$ cat src/rtl/toggle_delay_line.sv
// Programmable per-channel delay line for two-phase request channels.
// Each input transition is timestamped, queued, and replayed on outR when its due time arrives.
module toggle_delay_line #(
  parameter int CH          = 4,
  parameter int DLY_W       = 6,
  parameter int DEPTH       = 4,
  parameter int SYNC_STAGES = 2
) (
  input  logic                  clk,
  input  logic                  rst_n,
  input  logic [CH-1:0]         inR,
  input  logic [CH*DLY_W-1:0]   dly_cfg,
  output logic [CH-1:0]         outR,
  output logic [CH-1:0]         busy,
  output logic [CH-1:0]         ovf,
  input  logic [CH-1:0]         ovf_clr
);

  localparam int PTR_W = (DEPTH > 1) ? $clog2(DEPTH) : 1;
  localparam int OCC_W = PTR_W + 1;
  localparam int TS_W  = DLY_W + PTR_W + 2;

  // Wrap-aware ordering: a is after b when the modular distance is nonzero and in the lower half.
  function automatic logic ts_after(input logic [TS_W-1:0] a, input logic [TS_W-1:0] b);
    logic [TS_W-1:0] diff;
    diff = a - b;
    return (diff != {TS_W{1'b0}}) && !diff[TS_W-1];
  endfunction

  function automatic logic [TS_W-1:0] next_due(input logic [TS_W-1:0] now,
                                               input logic [DLY_W-1:0] d,
                                               input logic             has_tail,
                                               input logic [TS_W-1:0]  tail);
    logic [TS_W-1:0] base;
    if (d == {DLY_W{1'b0}}) begin
      base = now + TS_W'(1);
    end else begin
      base = now + TS_W'(d);
    end
    if (has_tail && !ts_after(base, tail)) begin
      return tail + TS_W'(1);
    end else begin
      return base;
    end
  endfunction

  logic [CH-1:0] sync_out;

  generate
    if (SYNC_STAGES == 0) begin : g_nosync
      assign sync_out = inR;
    end else begin : g_sync
      logic [SYNC_STAGES-1:0][CH-1:0] sync_q, sync_d;

      always_comb begin
        sync_d    = sync_q;
        sync_d[0] = inR;
        for (int s = 1; s < SYNC_STAGES; s++) begin
          sync_d[s] = sync_q[s-1];
        end
      end

      always_ff @(posedge clk) begin
        if (!rst_n) begin
          sync_q <= '0;
        end else begin
          sync_q <= sync_d;
        end
      end

      assign sync_out = sync_q[SYNC_STAGES-1];
    end
  endgenerate

  logic [CH-1:0]                       prev_q, prev_d;
  logic [TS_W-1:0]                     cnt_q, cnt_d;
  logic [CH-1:0][DEPTH-1:0][TS_W-1:0]  mem_q, mem_d;
  logic [CH-1:0][PTR_W-1:0]            rd_q, rd_d, wr_q, wr_d;
  logic [CH-1:0][OCC_W-1:0]            occ_q, occ_d;
  logic [CH-1:0][TS_W-1:0]             tail_q, tail_d;
  logic [CH-1:0]                       outr_q, outr_d, busy_q, busy_d, ovf_q, ovf_d;

  logic [CH-1:0]             ev_s, pop_s, push_s, drop_s;
  logic [CH-1:0][TS_W-1:0]   due_s;

  // Event detection, due-time computation and push/pop/drop decisions per channel.
  always_comb begin
    prev_d = sync_out;
    cnt_d  = cnt_q + TS_W'(1);
    ev_s   = sync_out ^ prev_q;
    pop_s  = '0;
    push_s = '0;
    drop_s = '0;
    due_s  = '0;
    for (int i = 0; i < CH; i++) begin
      due_s[i]  = next_due(cnt_q, dly_cfg[i*DLY_W +: DLY_W],
                           occ_q[i] != {OCC_W{1'b0}}, tail_q[i]);
      pop_s[i]  = (occ_q[i] != {OCC_W{1'b0}}) && (mem_q[i][rd_q[i]] == cnt_q);
      push_s[i] = ev_s[i] && ((occ_q[i] != OCC_W'(DEPTH)) || pop_s[i]);
      drop_s[i] = ev_s[i] && (occ_q[i] == OCC_W'(DEPTH)) && !pop_s[i];
    end
  end

  // FIFO, output and flag next-state; a pop frees its slot for a push on the same edge.
  always_comb begin
    mem_d  = mem_q;
    rd_d   = rd_q;
    wr_d   = wr_q;
    occ_d  = occ_q;
    tail_d = tail_q;
    outr_d = outr_q;
    busy_d = busy_q;
    ovf_d  = ovf_q;
    for (int i = 0; i < CH; i++) begin
      if (push_s[i]) begin
        mem_d[i][wr_q[i]] = due_s[i];
        wr_d[i]           = wr_q[i] + PTR_W'(1);
        tail_d[i]         = due_s[i];
      end else begin
        wr_d[i]   = wr_q[i];
        tail_d[i] = tail_q[i];
      end
      if (pop_s[i]) begin
        rd_d[i]   = rd_q[i] + PTR_W'(1);
        outr_d[i] = ~outr_q[i];
      end else begin
        rd_d[i]   = rd_q[i];
        outr_d[i] = outr_q[i];
      end
      case ({push_s[i], pop_s[i]})
        2'b10:   occ_d[i] = occ_q[i] + OCC_W'(1);
        2'b01:   occ_d[i] = occ_q[i] - OCC_W'(1);
        default: occ_d[i] = occ_q[i];
      endcase
      busy_d[i] = (occ_d[i] != {OCC_W{1'b0}});
      ovf_d[i]  = drop_s[i] | (ovf_q[i] & ~ovf_clr[i]);
    end
  end

  // State registers; reset discards all pending events without toggling outR.
  always_ff @(posedge clk) begin
    if (!rst_n) begin
      prev_q <= '0;
      cnt_q  <= '0;
      mem_q  <= '0;
      rd_q   <= '0;
      wr_q   <= '0;
      occ_q  <= '0;
      tail_q <= '0;
      outr_q <= '0;
      busy_q <= '0;
      ovf_q  <= '0;
    end else begin
      prev_q <= prev_d;
      cnt_q  <= cnt_d;
      mem_q  <= mem_d;
      rd_q   <= rd_d;
      wr_q   <= wr_d;
      occ_q  <= occ_d;
      tail_q <= tail_d;
      outr_q <= outr_d;
      busy_q <= busy_d;
      ovf_q  <= ovf_d;
    end
  end

  assign outR = outr_q;
  assign busy = busy_q;
  assign ovf  = ovf_q;

endmodule

$ cat config.mk
export PLATFORM = ihp-sg13g2
export DESIGN_NAME = toggle_delay_line
export DESIGN_NICKNAME = d
export VERILOG_FILES = /design/src/rtl/toggle_delay_line.sv
export SDC_FILE = /design/constraint.sdc
export NUM_CORES = 1
export LEC_CHECK = 0
export BUFFER_PORTS_ARGS = -buffer_cell sg13g2_buf_1
export CAP_MARGIN = 20
export CORE_AREA = 20 20 286 289
export CTS_CLUSTER_SIZE = 8
export DETAILED_ROUTE_END_ITERATION = 10
export DIE_AREA = 0 0 306 309
export GPL_ROUTABILITY_DRIVEN = 0
export HOLD_SLACK_MARGIN = 0.03
export PLACE_DENSITY = 0.73
export REMOVE_ABC_BUFFERS = 1
export SETUP_SLACK_MARGIN = 0.1
export SLEW_MARGIN = 20
export SYNTH_ARGS = -nofsm -noshare
export SYNTH_HDL_FRONTEND = slang
export SYNTH_SLANG_ARGS = --single-unit
$ cat constraint.sdc
create_clock -name clk -period 4 [get_ports clk]
set_input_delay 0.4 -clock clk [delete_from_list [all_inputs] [get_ports clk]]
set_output_delay 0.4 -clock clk [all_outputs]
set_load 0.01 [all_outputs]
==> results of run 1 <==
per-layer routing:
metal | vias up | wire length (um)
Metal3 | 636 | 32400
Metal2 | 8725 | 40600
Metal5 | - | 37
Metal4 | 4 | 4010
Metal1 | 9671 | -
cells in the final DEF (no fill, tap or decap), drive strengths merged:
| master | instances |
|---|---|
| a21o | 26 |
| a21oi | 132 |
| a221oi | 33 |
| a22oi | 42 |
| and2 | 58 |
| and3 | 5 |
| and4 | 7 |
| buf | 352 |
| dfrbpq | 262 |
| inv | 72 |
| mux2 | 100 |
| mux4 | 40 |
| nand2 | 256 |
| nand2b | 62 |
| nand3 | 339 |
| nand3b | 76 |
| nand4 | 67 |
| nor2 | 235 |
| nor2b | 20 |
| nor3 | 47 |
| nor4 | 46 |
| o21ai | 105 |
| or2 | 28 |
| or3 | 49 |
| or4 | 24 |
| tiehi | 262 |
| xnor2 | 121 |
| xor2 | 58 |
cell usage after synthesis, drive strengths merged (46+ instances only):
library cell,instances,area [um^2]
buf,341,3570
nand3,339,3080
dfrbpq,262,12800
nand2,256,1870
nor2,235,1730
a21oi,132,1350
xnor2,121,1760
o21ai,105,953
mux2,100,1820
nand3b,76,965
inv,71,394
nand4,67,729
nand2b,62,562
and2,58,528
xor2,58,842
or3,49,622
nor3,47,441
nor4,46,599
power groups by stage:
stage                     Clock, W  Combinational [W]  Sequential, W
final                      0.00248            0.00177        0.00397
after global routing       0.00259            0.00191        0.00399
after CTS                  0.00249            0.00175        0.00397
after detailed placement         0            0.00175        0.00400
after global placement           0            0.00170        0.00399
after floorplan                  0            0.00131        0.00400
state kept, by name (all words and copies together) (netlist names), 8 cells and up:
signal  count
tail_q     40
mem_q     160
cnt_q      10
wr_q        8
rd_q        8
occ_q      12
layout make-up:
type / instances / area (um^2)
Multi-Input combinational cell: 1976 / 21600
Fill cell: 3869 / 29200
Clock inverter: 1 / 7.26
Tie cell: 262 / 1900
Clock buffer: 49 / 2030
Timing Repair Buffer: 303 / 2270
Sequential cell: 262 / 12800
Inverter: 71 / 394
stage by stage:
| stage | total power, W | hold WS, ns |
|---|---|---|
| finish | 0.00821 | 0.223 |
| global placement | 0.00569 | 0.251 |
| global route | 0.00849 | 0.177 |
| CTS | 0.00821 | 0.191 |
| detailed placement | 0.00574 | 0.254 |
| floorplan | 0.00531 | 0.249 |
critical path: stages (launching register included):
cell and delay [ns]:
dfrbpq_1 0.26, buf_1 0.23, nor2_2 0.14, o21ai_1 0.15
a221oi_1 0.37, a21o_1 0.20, and4_1 0.23, mux2_1 0.23
buf_1 0.16, nand2b_1 0.11, mux2_1 0.12, a221oi_1 0.19
nor4_2 0.10, nor4_1 0.26, nor3_1 0.10, buf_2 0.15
buf_1 0.21, mux2_1 0.18, a21oi_1 0.08
worst max path at each step:
| stage | to | slack (ns) |
|---|---|---|
| after floorplan | tail_q[10] | -1.62 |
| after global placement | tail_q[34] | 0.51 |
| after detailed placement | tail_q[34] | 0.25 |
| after CTS | tail_q[34] | 0.21 |
| after global routing | tail_q[34] | 0.1 |
| final | mem_q[147] | 0.37 |
what timing repair did:
item                                    in CTS  in global routing
endpoints found under the setup margin       0                 47
setup buffers                                0                  6
gates resized for setup                      0                  1
logic make-up after synthesis:
family | count (synthesis) | synth area share
AO/OA/AOI/OAI | 338 | 0.0930
XOR/XNOR | 179 | 0.0677
buffers and inverters | 412 | 0.103
flip-flops | 262 | 0.334
multiplexers | 140 | 0.0870
other | 1 | 0.000189
AND/OR/NAND/NOR | 1319 | 0.314
==> impl_metrics.env, run 1 <==
export IMPL_status="finished clean"
export IMPL_post_place_ws_ns=0.250
export IMPL_cp_end_kind="flop"
export IMPL_ys_seq_elements=262
export IMPL_timing_clock_skew_ns=0.0186
export IMPL_swShare=0.231
export IMPL_worstPathRequired_ns=4.19
export IMPL_power_per_cell_area_nw_per_um2=200
export IMPL_antenna_diode_count=0
export IMPL_layout_worst_path_cycle_share=0.907
export IMPL_hp_start="inR[1]"
export IMPL_r2r_slack_ns=0.37
export IMPL_global_route_wire_length_before_repair_mm=123
export IMPL_cts_root_buf="buf_8"
export IMPL_clkLatencyLatePin_ns=0.33
export IMPL_vdd_ir_drop_worst_uv=7410
export IMPL_number_of_cell_rows=70
export IMPL_ios=46
export IMPL_vias_in_the_first_global_route=18500
export IMPL_number_of_buffers_created_by_cts=42
export IMPL_layout_cell_area_non_filler_um2=41000
export IMPL_num_nets_final=2952
export IMPL_hold_path_class="input pin to flop"
export IMPL_p_comb_frac=0.215
export IMPL_hpwl_mm=59.9
export IMPL_gr_usage_metal4=0.00393
export IMPL_antenna_found_initial=0
export IMPL_hold_depth=2
export IMPL_critical_path_start="cnt_q[1]"
export IMPL_cts_hold_buffers=0
export IMPL_drt_first_pass_iters=5
export IMPL_final_layout_size_suffix_gt1_frac=0.0414
export IMPL_power_switching_w=0.00190
export IMPL_design_core_area_um2=70200
export IMPL_worstSetupStartpointType="flop"
export IMPL_syn_inst_count=2651
export IMPL_r2r_end="mem_q[147]"
export IMPL_worstPathMaxFanout=8
export IMPL_die_h_um=309
export IMPL_global_route_peak_usage_layer="Metal2"
export IMPL_synth_seq_area_share=0.334
export IMPL_drv_fanout=0
export IMPL_setup_violations=0
export IMPL_power_share_sequential=0.483
export IMPL_vias=19000
export IMPL_ys_warnings_count=1
export IMPL_cts_clk_slew_worst_paths_ns=0.03
export IMPL_netlist_cell_type_count=40
export IMPL_detail_route_drc_violations=0
export IMPL_maxCapViolations=0
export IMPL_wl_per_cell_um=26.3
export IMPL_post_synth_cell_area_avg_um2=14.5
export IMPL_p_int_w=0.00631
export IMPL_final_hold_vio_count=0
export IMPL_cts_htree_levels=3
export IMPL_placedInstanceArea_um2=38900
export IMPL_pin_count_of_the_biggest_net_entering_global_routing=9
export IMPL_r2r_worst_path_cells=18
export IMPL_worst_slew_pin_slew_ns=0.718
export IMPL_clock_fmax_mhz=276
export IMPL_grt_metal2_usage=0.273
export IMPL_slew_viol_final=0
export IMPL_leakage_nw=2010
export IMPL_timing_setup_critical_path_class="flop to flop"
export IMPL_first_iter_violations=1161
export IMPL_final_period_minus_worst_setup_slack_ns=3.63
export IMPL_routed_wl_mm=77.0
export IMPL_worstReg2RegStart="cnt_q[1]"
export IMPL_synthesis_area_um2=38400
export IMPL_die_width_um=306
export IMPL_drtAntennaViolNets=0
export IMPL_clock_sinks=262
export IMPL_well_tap_count=0
export IMPL_grt_remaining_overflow=0
export IMPL_grt_util_all_layers=0.105
export IMPL_final_critical_path_setup_slack_ns=0.372
export IMPL_detail_route_vias_per_cell=6.51
export IMPL_arrival_time_worst_endpoint_ns=3.82
export IMPL_power_clock_fraction=0.302
export IMPL_cts_path_max_buffers=3
export IMPL_setup_tns_final_ns=0
export IMPL_rsz_0062_raised_after_global_routing="yes"
export IMPL_timing_hold_worst_endpoint="g_sync.sync_d[5]"
export IMPL_placement_io_buffers=45
export IMPL_stdcell_count=2924
export IMPL_relSlewSlack=0.714
export IMPL_floorplan_initialDensity=0.546
export IMPL_cts_tree="done"
export IMPL_placed_cells_incl_taps=2868
export IMPL_floorplan_die_area_um2=94600
export IMPL_grt_metal3_usage=0.158
export IMPL_areaGrowthSynthToFinish_pct=6.87
export IMPL_finish_utilization=0.584
export IMPL_yosys_most_used_dff="dfrbpq_1"
(Power assumes the default switching activity.)
==> run 2, diff against run 1 <==
--- a/config.mk
+++ b/config.mk
@@ -5,15 +5,16 @@
 export SDC_FILE = /design/constraint.sdc
 export NUM_CORES = 1
 export LEC_CHECK = 0
+export ABC_AREA = 1
 export BUFFER_PORTS_ARGS = -buffer_cell sg13g2_buf_1
 export CAP_MARGIN = 20
-export CORE_AREA = 20 20 286 289
+export CORE_AREA = 20 20 261 264
 export CTS_CLUSTER_SIZE = 8
 export DETAILED_ROUTE_END_ITERATION = 10
-export DIE_AREA = 0 0 306 309
+export DIE_AREA = 0 0 281 284
 export GPL_ROUTABILITY_DRIVEN = 0
 export HOLD_SLACK_MARGIN = 0.03
-export PLACE_DENSITY = 0.73
+export PLACE_DENSITY = 0.84
 export REMOVE_ABC_BUFFERS = 1
 export SETUP_SLACK_MARGIN = 0.1
 export SLEW_MARGIN = 20
==> impl_metrics.env, run 2 <==
export IMPL_num_fill_cells=2957
export IMPL_hp_start="inR[2]"
export IMPL_worstPathMaxFanout=8
export IMPL_number_of_buffers_created_by_cts=42
export IMPL_maxCapViolations=0
export IMPL_die_width_um=281
export IMPL_vdd_ir_drop_worst_uv=15800
export IMPL_post_synth_cell_area_avg_um2=14.0
export IMPL_cts_root_buf="buf_8"
export IMPL_final_period_minus_worst_setup_slack_ns=3.29
export IMPL_worstReg2RegStart="cnt_q[1]"
export IMPL_netlist_cell_type_count=36
export IMPL_reg_largest_list="mem_q x160, tail_q x40, occ_q x12"
export IMPL_routed_wl_mm=60.9
export IMPL_timing_clock_skew_ns=0.00972
export IMPL_multi_input_area_um2=15300
export IMPL_timing_hold_worst_endpoint="g_sync.sync_d[6]"
export IMPL_largest_register_ffs=160
export IMPL_antenna_diode_count=0
export IMPL_design_core_area_um2=57300
export IMPL_number_of_cell_rows=63
export IMPL_areaGrowthSynthToFinish_pct=10.2
export IMPL_hpwl_mm=47.6
export IMPL_grt_remaining_overflow=0
export IMPL_cts_clk_slew_worst_paths_ns=0.03
export IMPL_die_h_um=284
export IMPL_global_route_wire_length_before_repair_mm=96.9
export IMPL_worst_slew_pin_slew_ns=0.579
export IMPL_regMostFlops="mem_q"
export IMPL_synth_top_cell_by_area="dfrbpq_1"
export IMPL_rsz_0062_raised_after_global_routing="no"
export IMPL_cts_resized=0
export IMPL_floorplan_die_area_um2=79800
export IMPL_placed_cells_incl_taps=2526
export IMPL_pin_count_of_the_biggest_net_entering_global_routing=9
export IMPL_ys_warnings_count=1
export IMPL_yosys_most_used_dff="dfrbpq_1"
export IMPL_ios=46
export IMPL_post_synth_top_count_cell="o21ai_1"
export IMPL_critical_path_start="cnt_q[1]"
export IMPL_netlist_top_cells_area="dfrbpq_1, o21ai_1, a21oi_1, nand2_1, nand2_2"
export IMPL_slew_viol_final=0
export IMPL_floorplan_initialDensity=0.550
export IMPL_relSlewSlack=0.769
export IMPL_r2r_end="mem_q[11]"
export IMPL_antenna_found_initial=0
export IMPL_clkLatencyLatePin_ns=0.31
export IMPL_arrival_time_worst_endpoint_ns=3.48
export IMPL_setup_violations=0
export IMPL_leakage_nw=1610
export IMPL_metal2_routed_length_mm=31.8
export IMPL_cts_path_max_buffers=3
export IMPL_metal4_layer_wire_length_in_the_routed_design_mm=4.18
export IMPL_layout_commonest_cell="o21ai_1"
export IMPL_synthesis_area_um2=31500
export IMPL_setup_tns_final_ns=0
export IMPL_stdcell_count=2576
export IMPL_worstSetupStartpointType="flop"
export IMPL_drtAntennaViolNets=0
export IMPL_detail_route_vias_per_cell=6.13
export IMPL_final_layout_size_suffix_gt1_frac=0.122
export IMPL_final_hold_vio_count=0
export IMPL_ys_seq_elements=262
export IMPL_well_tap_count=0
export IMPL_detail_route_drc_violations=0
export IMPL_vias=15800
export IMPL_cts_hold_buffers=0
export IMPL_cts_htree_levels=3
export IMPL_first_iter_violations=927
export IMPL_vias_in_the_first_global_route=15000
export IMPL_cts_repair_timing_setup_buffer_count=0
export IMPL_seqCellArea_um2=12800
export IMPL_cts_tree="done"
export IMPL_drv_fanout=0
export IMPL_most_common_layout_cells="o21ai_1, nand2_1, dfrbpq_1, tiehi, a21oi_1"
export IMPL_syn_inst_count=2248
export IMPL_layout_worst_path_cycle_share=0.823
export IMPL_power_per_cell_area_nw_per_um2=226
export IMPL_synth_top_cell_area_share=0.407
export IMPL_ys_top_cells_by_count="o21ai_1, nand2_1, dfrbpq_1"
export IMPL_r2r_slack_ns=0.71
export IMPL_r2r_worst_path_cells=26
export IMPL_wl_per_cell_um=23.7
export IMPL_hold_path_class="input pin to flop"
export IMPL_status="finished clean"
export IMPL_timing_setup_critical_path_class="flop to flop"
export IMPL_grt_util_all_layers=0.0987
export IMPL_clock_sinks=262
export IMPL_placement_io_buffers=45
export IMPL_hold_depth=3
export IMPL_synth_seq_area_share=0.407
export IMPL_cp_end_kind="flop"
export IMPL_num_nets_final=2604
export IMPL_drt_first_pass_iters=5
export IMPL_clock_fmax_mhz=304
export IMPL_worstPathRequired_ns=4.19
export IMPL_detailroute_wirelength_metal3_mm=24.9
## run 2: changes by cell type after synthesis, moves of 45 or more
cell      delta
o21ai_1    +217
nand3_1    -196
inv_1      +149
nand2_2    +134
nor2_1     -130
a21oi_1    +124
buf_1      -121
mux2_1      -99
nand3b_1    -67
a21oi_2     +66
nand4_1     -55
and2_1      -50
or3_1       -45
## run 2: layer usage
metal | global-route usage | up-vias | share of wire
Metal4 | 0.00445 | 8 | 0.069
Metal5 | 0.000341 | - | 0.0020
Metal3 | 0.143 | 667 | 0.41
Metal1 | - | 7947 | -
Metal2 | 0.261 | 7164 | 0.52
## run 2: layout make-up
cell class,count,area share
multi-input cells,1580,0.440
flip-flops and latches,262,0.370
clock buffers,49,0.0584
tie cells,262,0.0548
repair buffers,188,0.0393
inverters,234,0.0381
clock inverters,1,0.000209
## run 2: power breakdown
group	internal [W]	switching, W	total [W]
logic	0.000464	0.00106	0.00153
clock network	0.00161	0.000814	0.00243
registers	0.00380	0.0000963	0.00390
## run 2: kinds of logic (layout without fill, tap and decap cells)
family          count (synthesis)  after routing  synth area share
simple gates                  799            799             0.221
compound gates                657            657             0.207
buf+inv                       405            472             0.108
flops                         262            262             0.407
xor+xnor                      124            124            0.0571
other cells                     1            262          0.000230
## run 2: critical path, cell delays in order (launching register included)
cell and delay [ns]:
dfrbpq_1 0.28, buf_1 0.31, nand2_1 0.20, nor3_2 0.14, nand2_1 0.11, nor2_1 0.37
inv_2 0.10, nand2_2 0.10, nand2_1 0.09, nand2_1 0.12, xnor2_1 0.15, nand2_1 0.08
nand2_1 0.06, nand2_1 0.08, nand2_2 0.06, nand2_2 0.05, nand2_2 0.05, nand2_2 0.05
nand2_1 0.05, nand2_2 0.05, nand2_2 0.04, nand2_2 0.08, nand2_2 0.09, buf_1 0.21
nand2b_2 0.08, nand2_2 0.10, a21oi_2 0.08
## run 2: worst max path at each step
stage | end | cells past startpoint
2_1_floorplan | mem_q[0] | 12
3_3_place_gp | mem_q[26] | 26
3_5_place_dp | mem_q[11] | 26
4_1_cts | mem_q[11] | 26
5_1_grt | mem_q[11] | 24
6_report | mem_q[11] | 26
## run 2: stage by stage
step	util	instance area [um^2]	setup WS [ns]	power [W]	hold slack [ns]
after global placement	0.571	32700	0.923	0.00535	0.243
after floorplan	-	31300	1.25	0.00498	0.239
after global routing	0.606	34700	0.449	0.00813	0.202
final	0.606	34700	0.709	0.00785	0.237
after detailed placement	0.571	32700	0.764	0.00542	0.249
after CTS	0.606	34700	0.751	0.00784	0.212
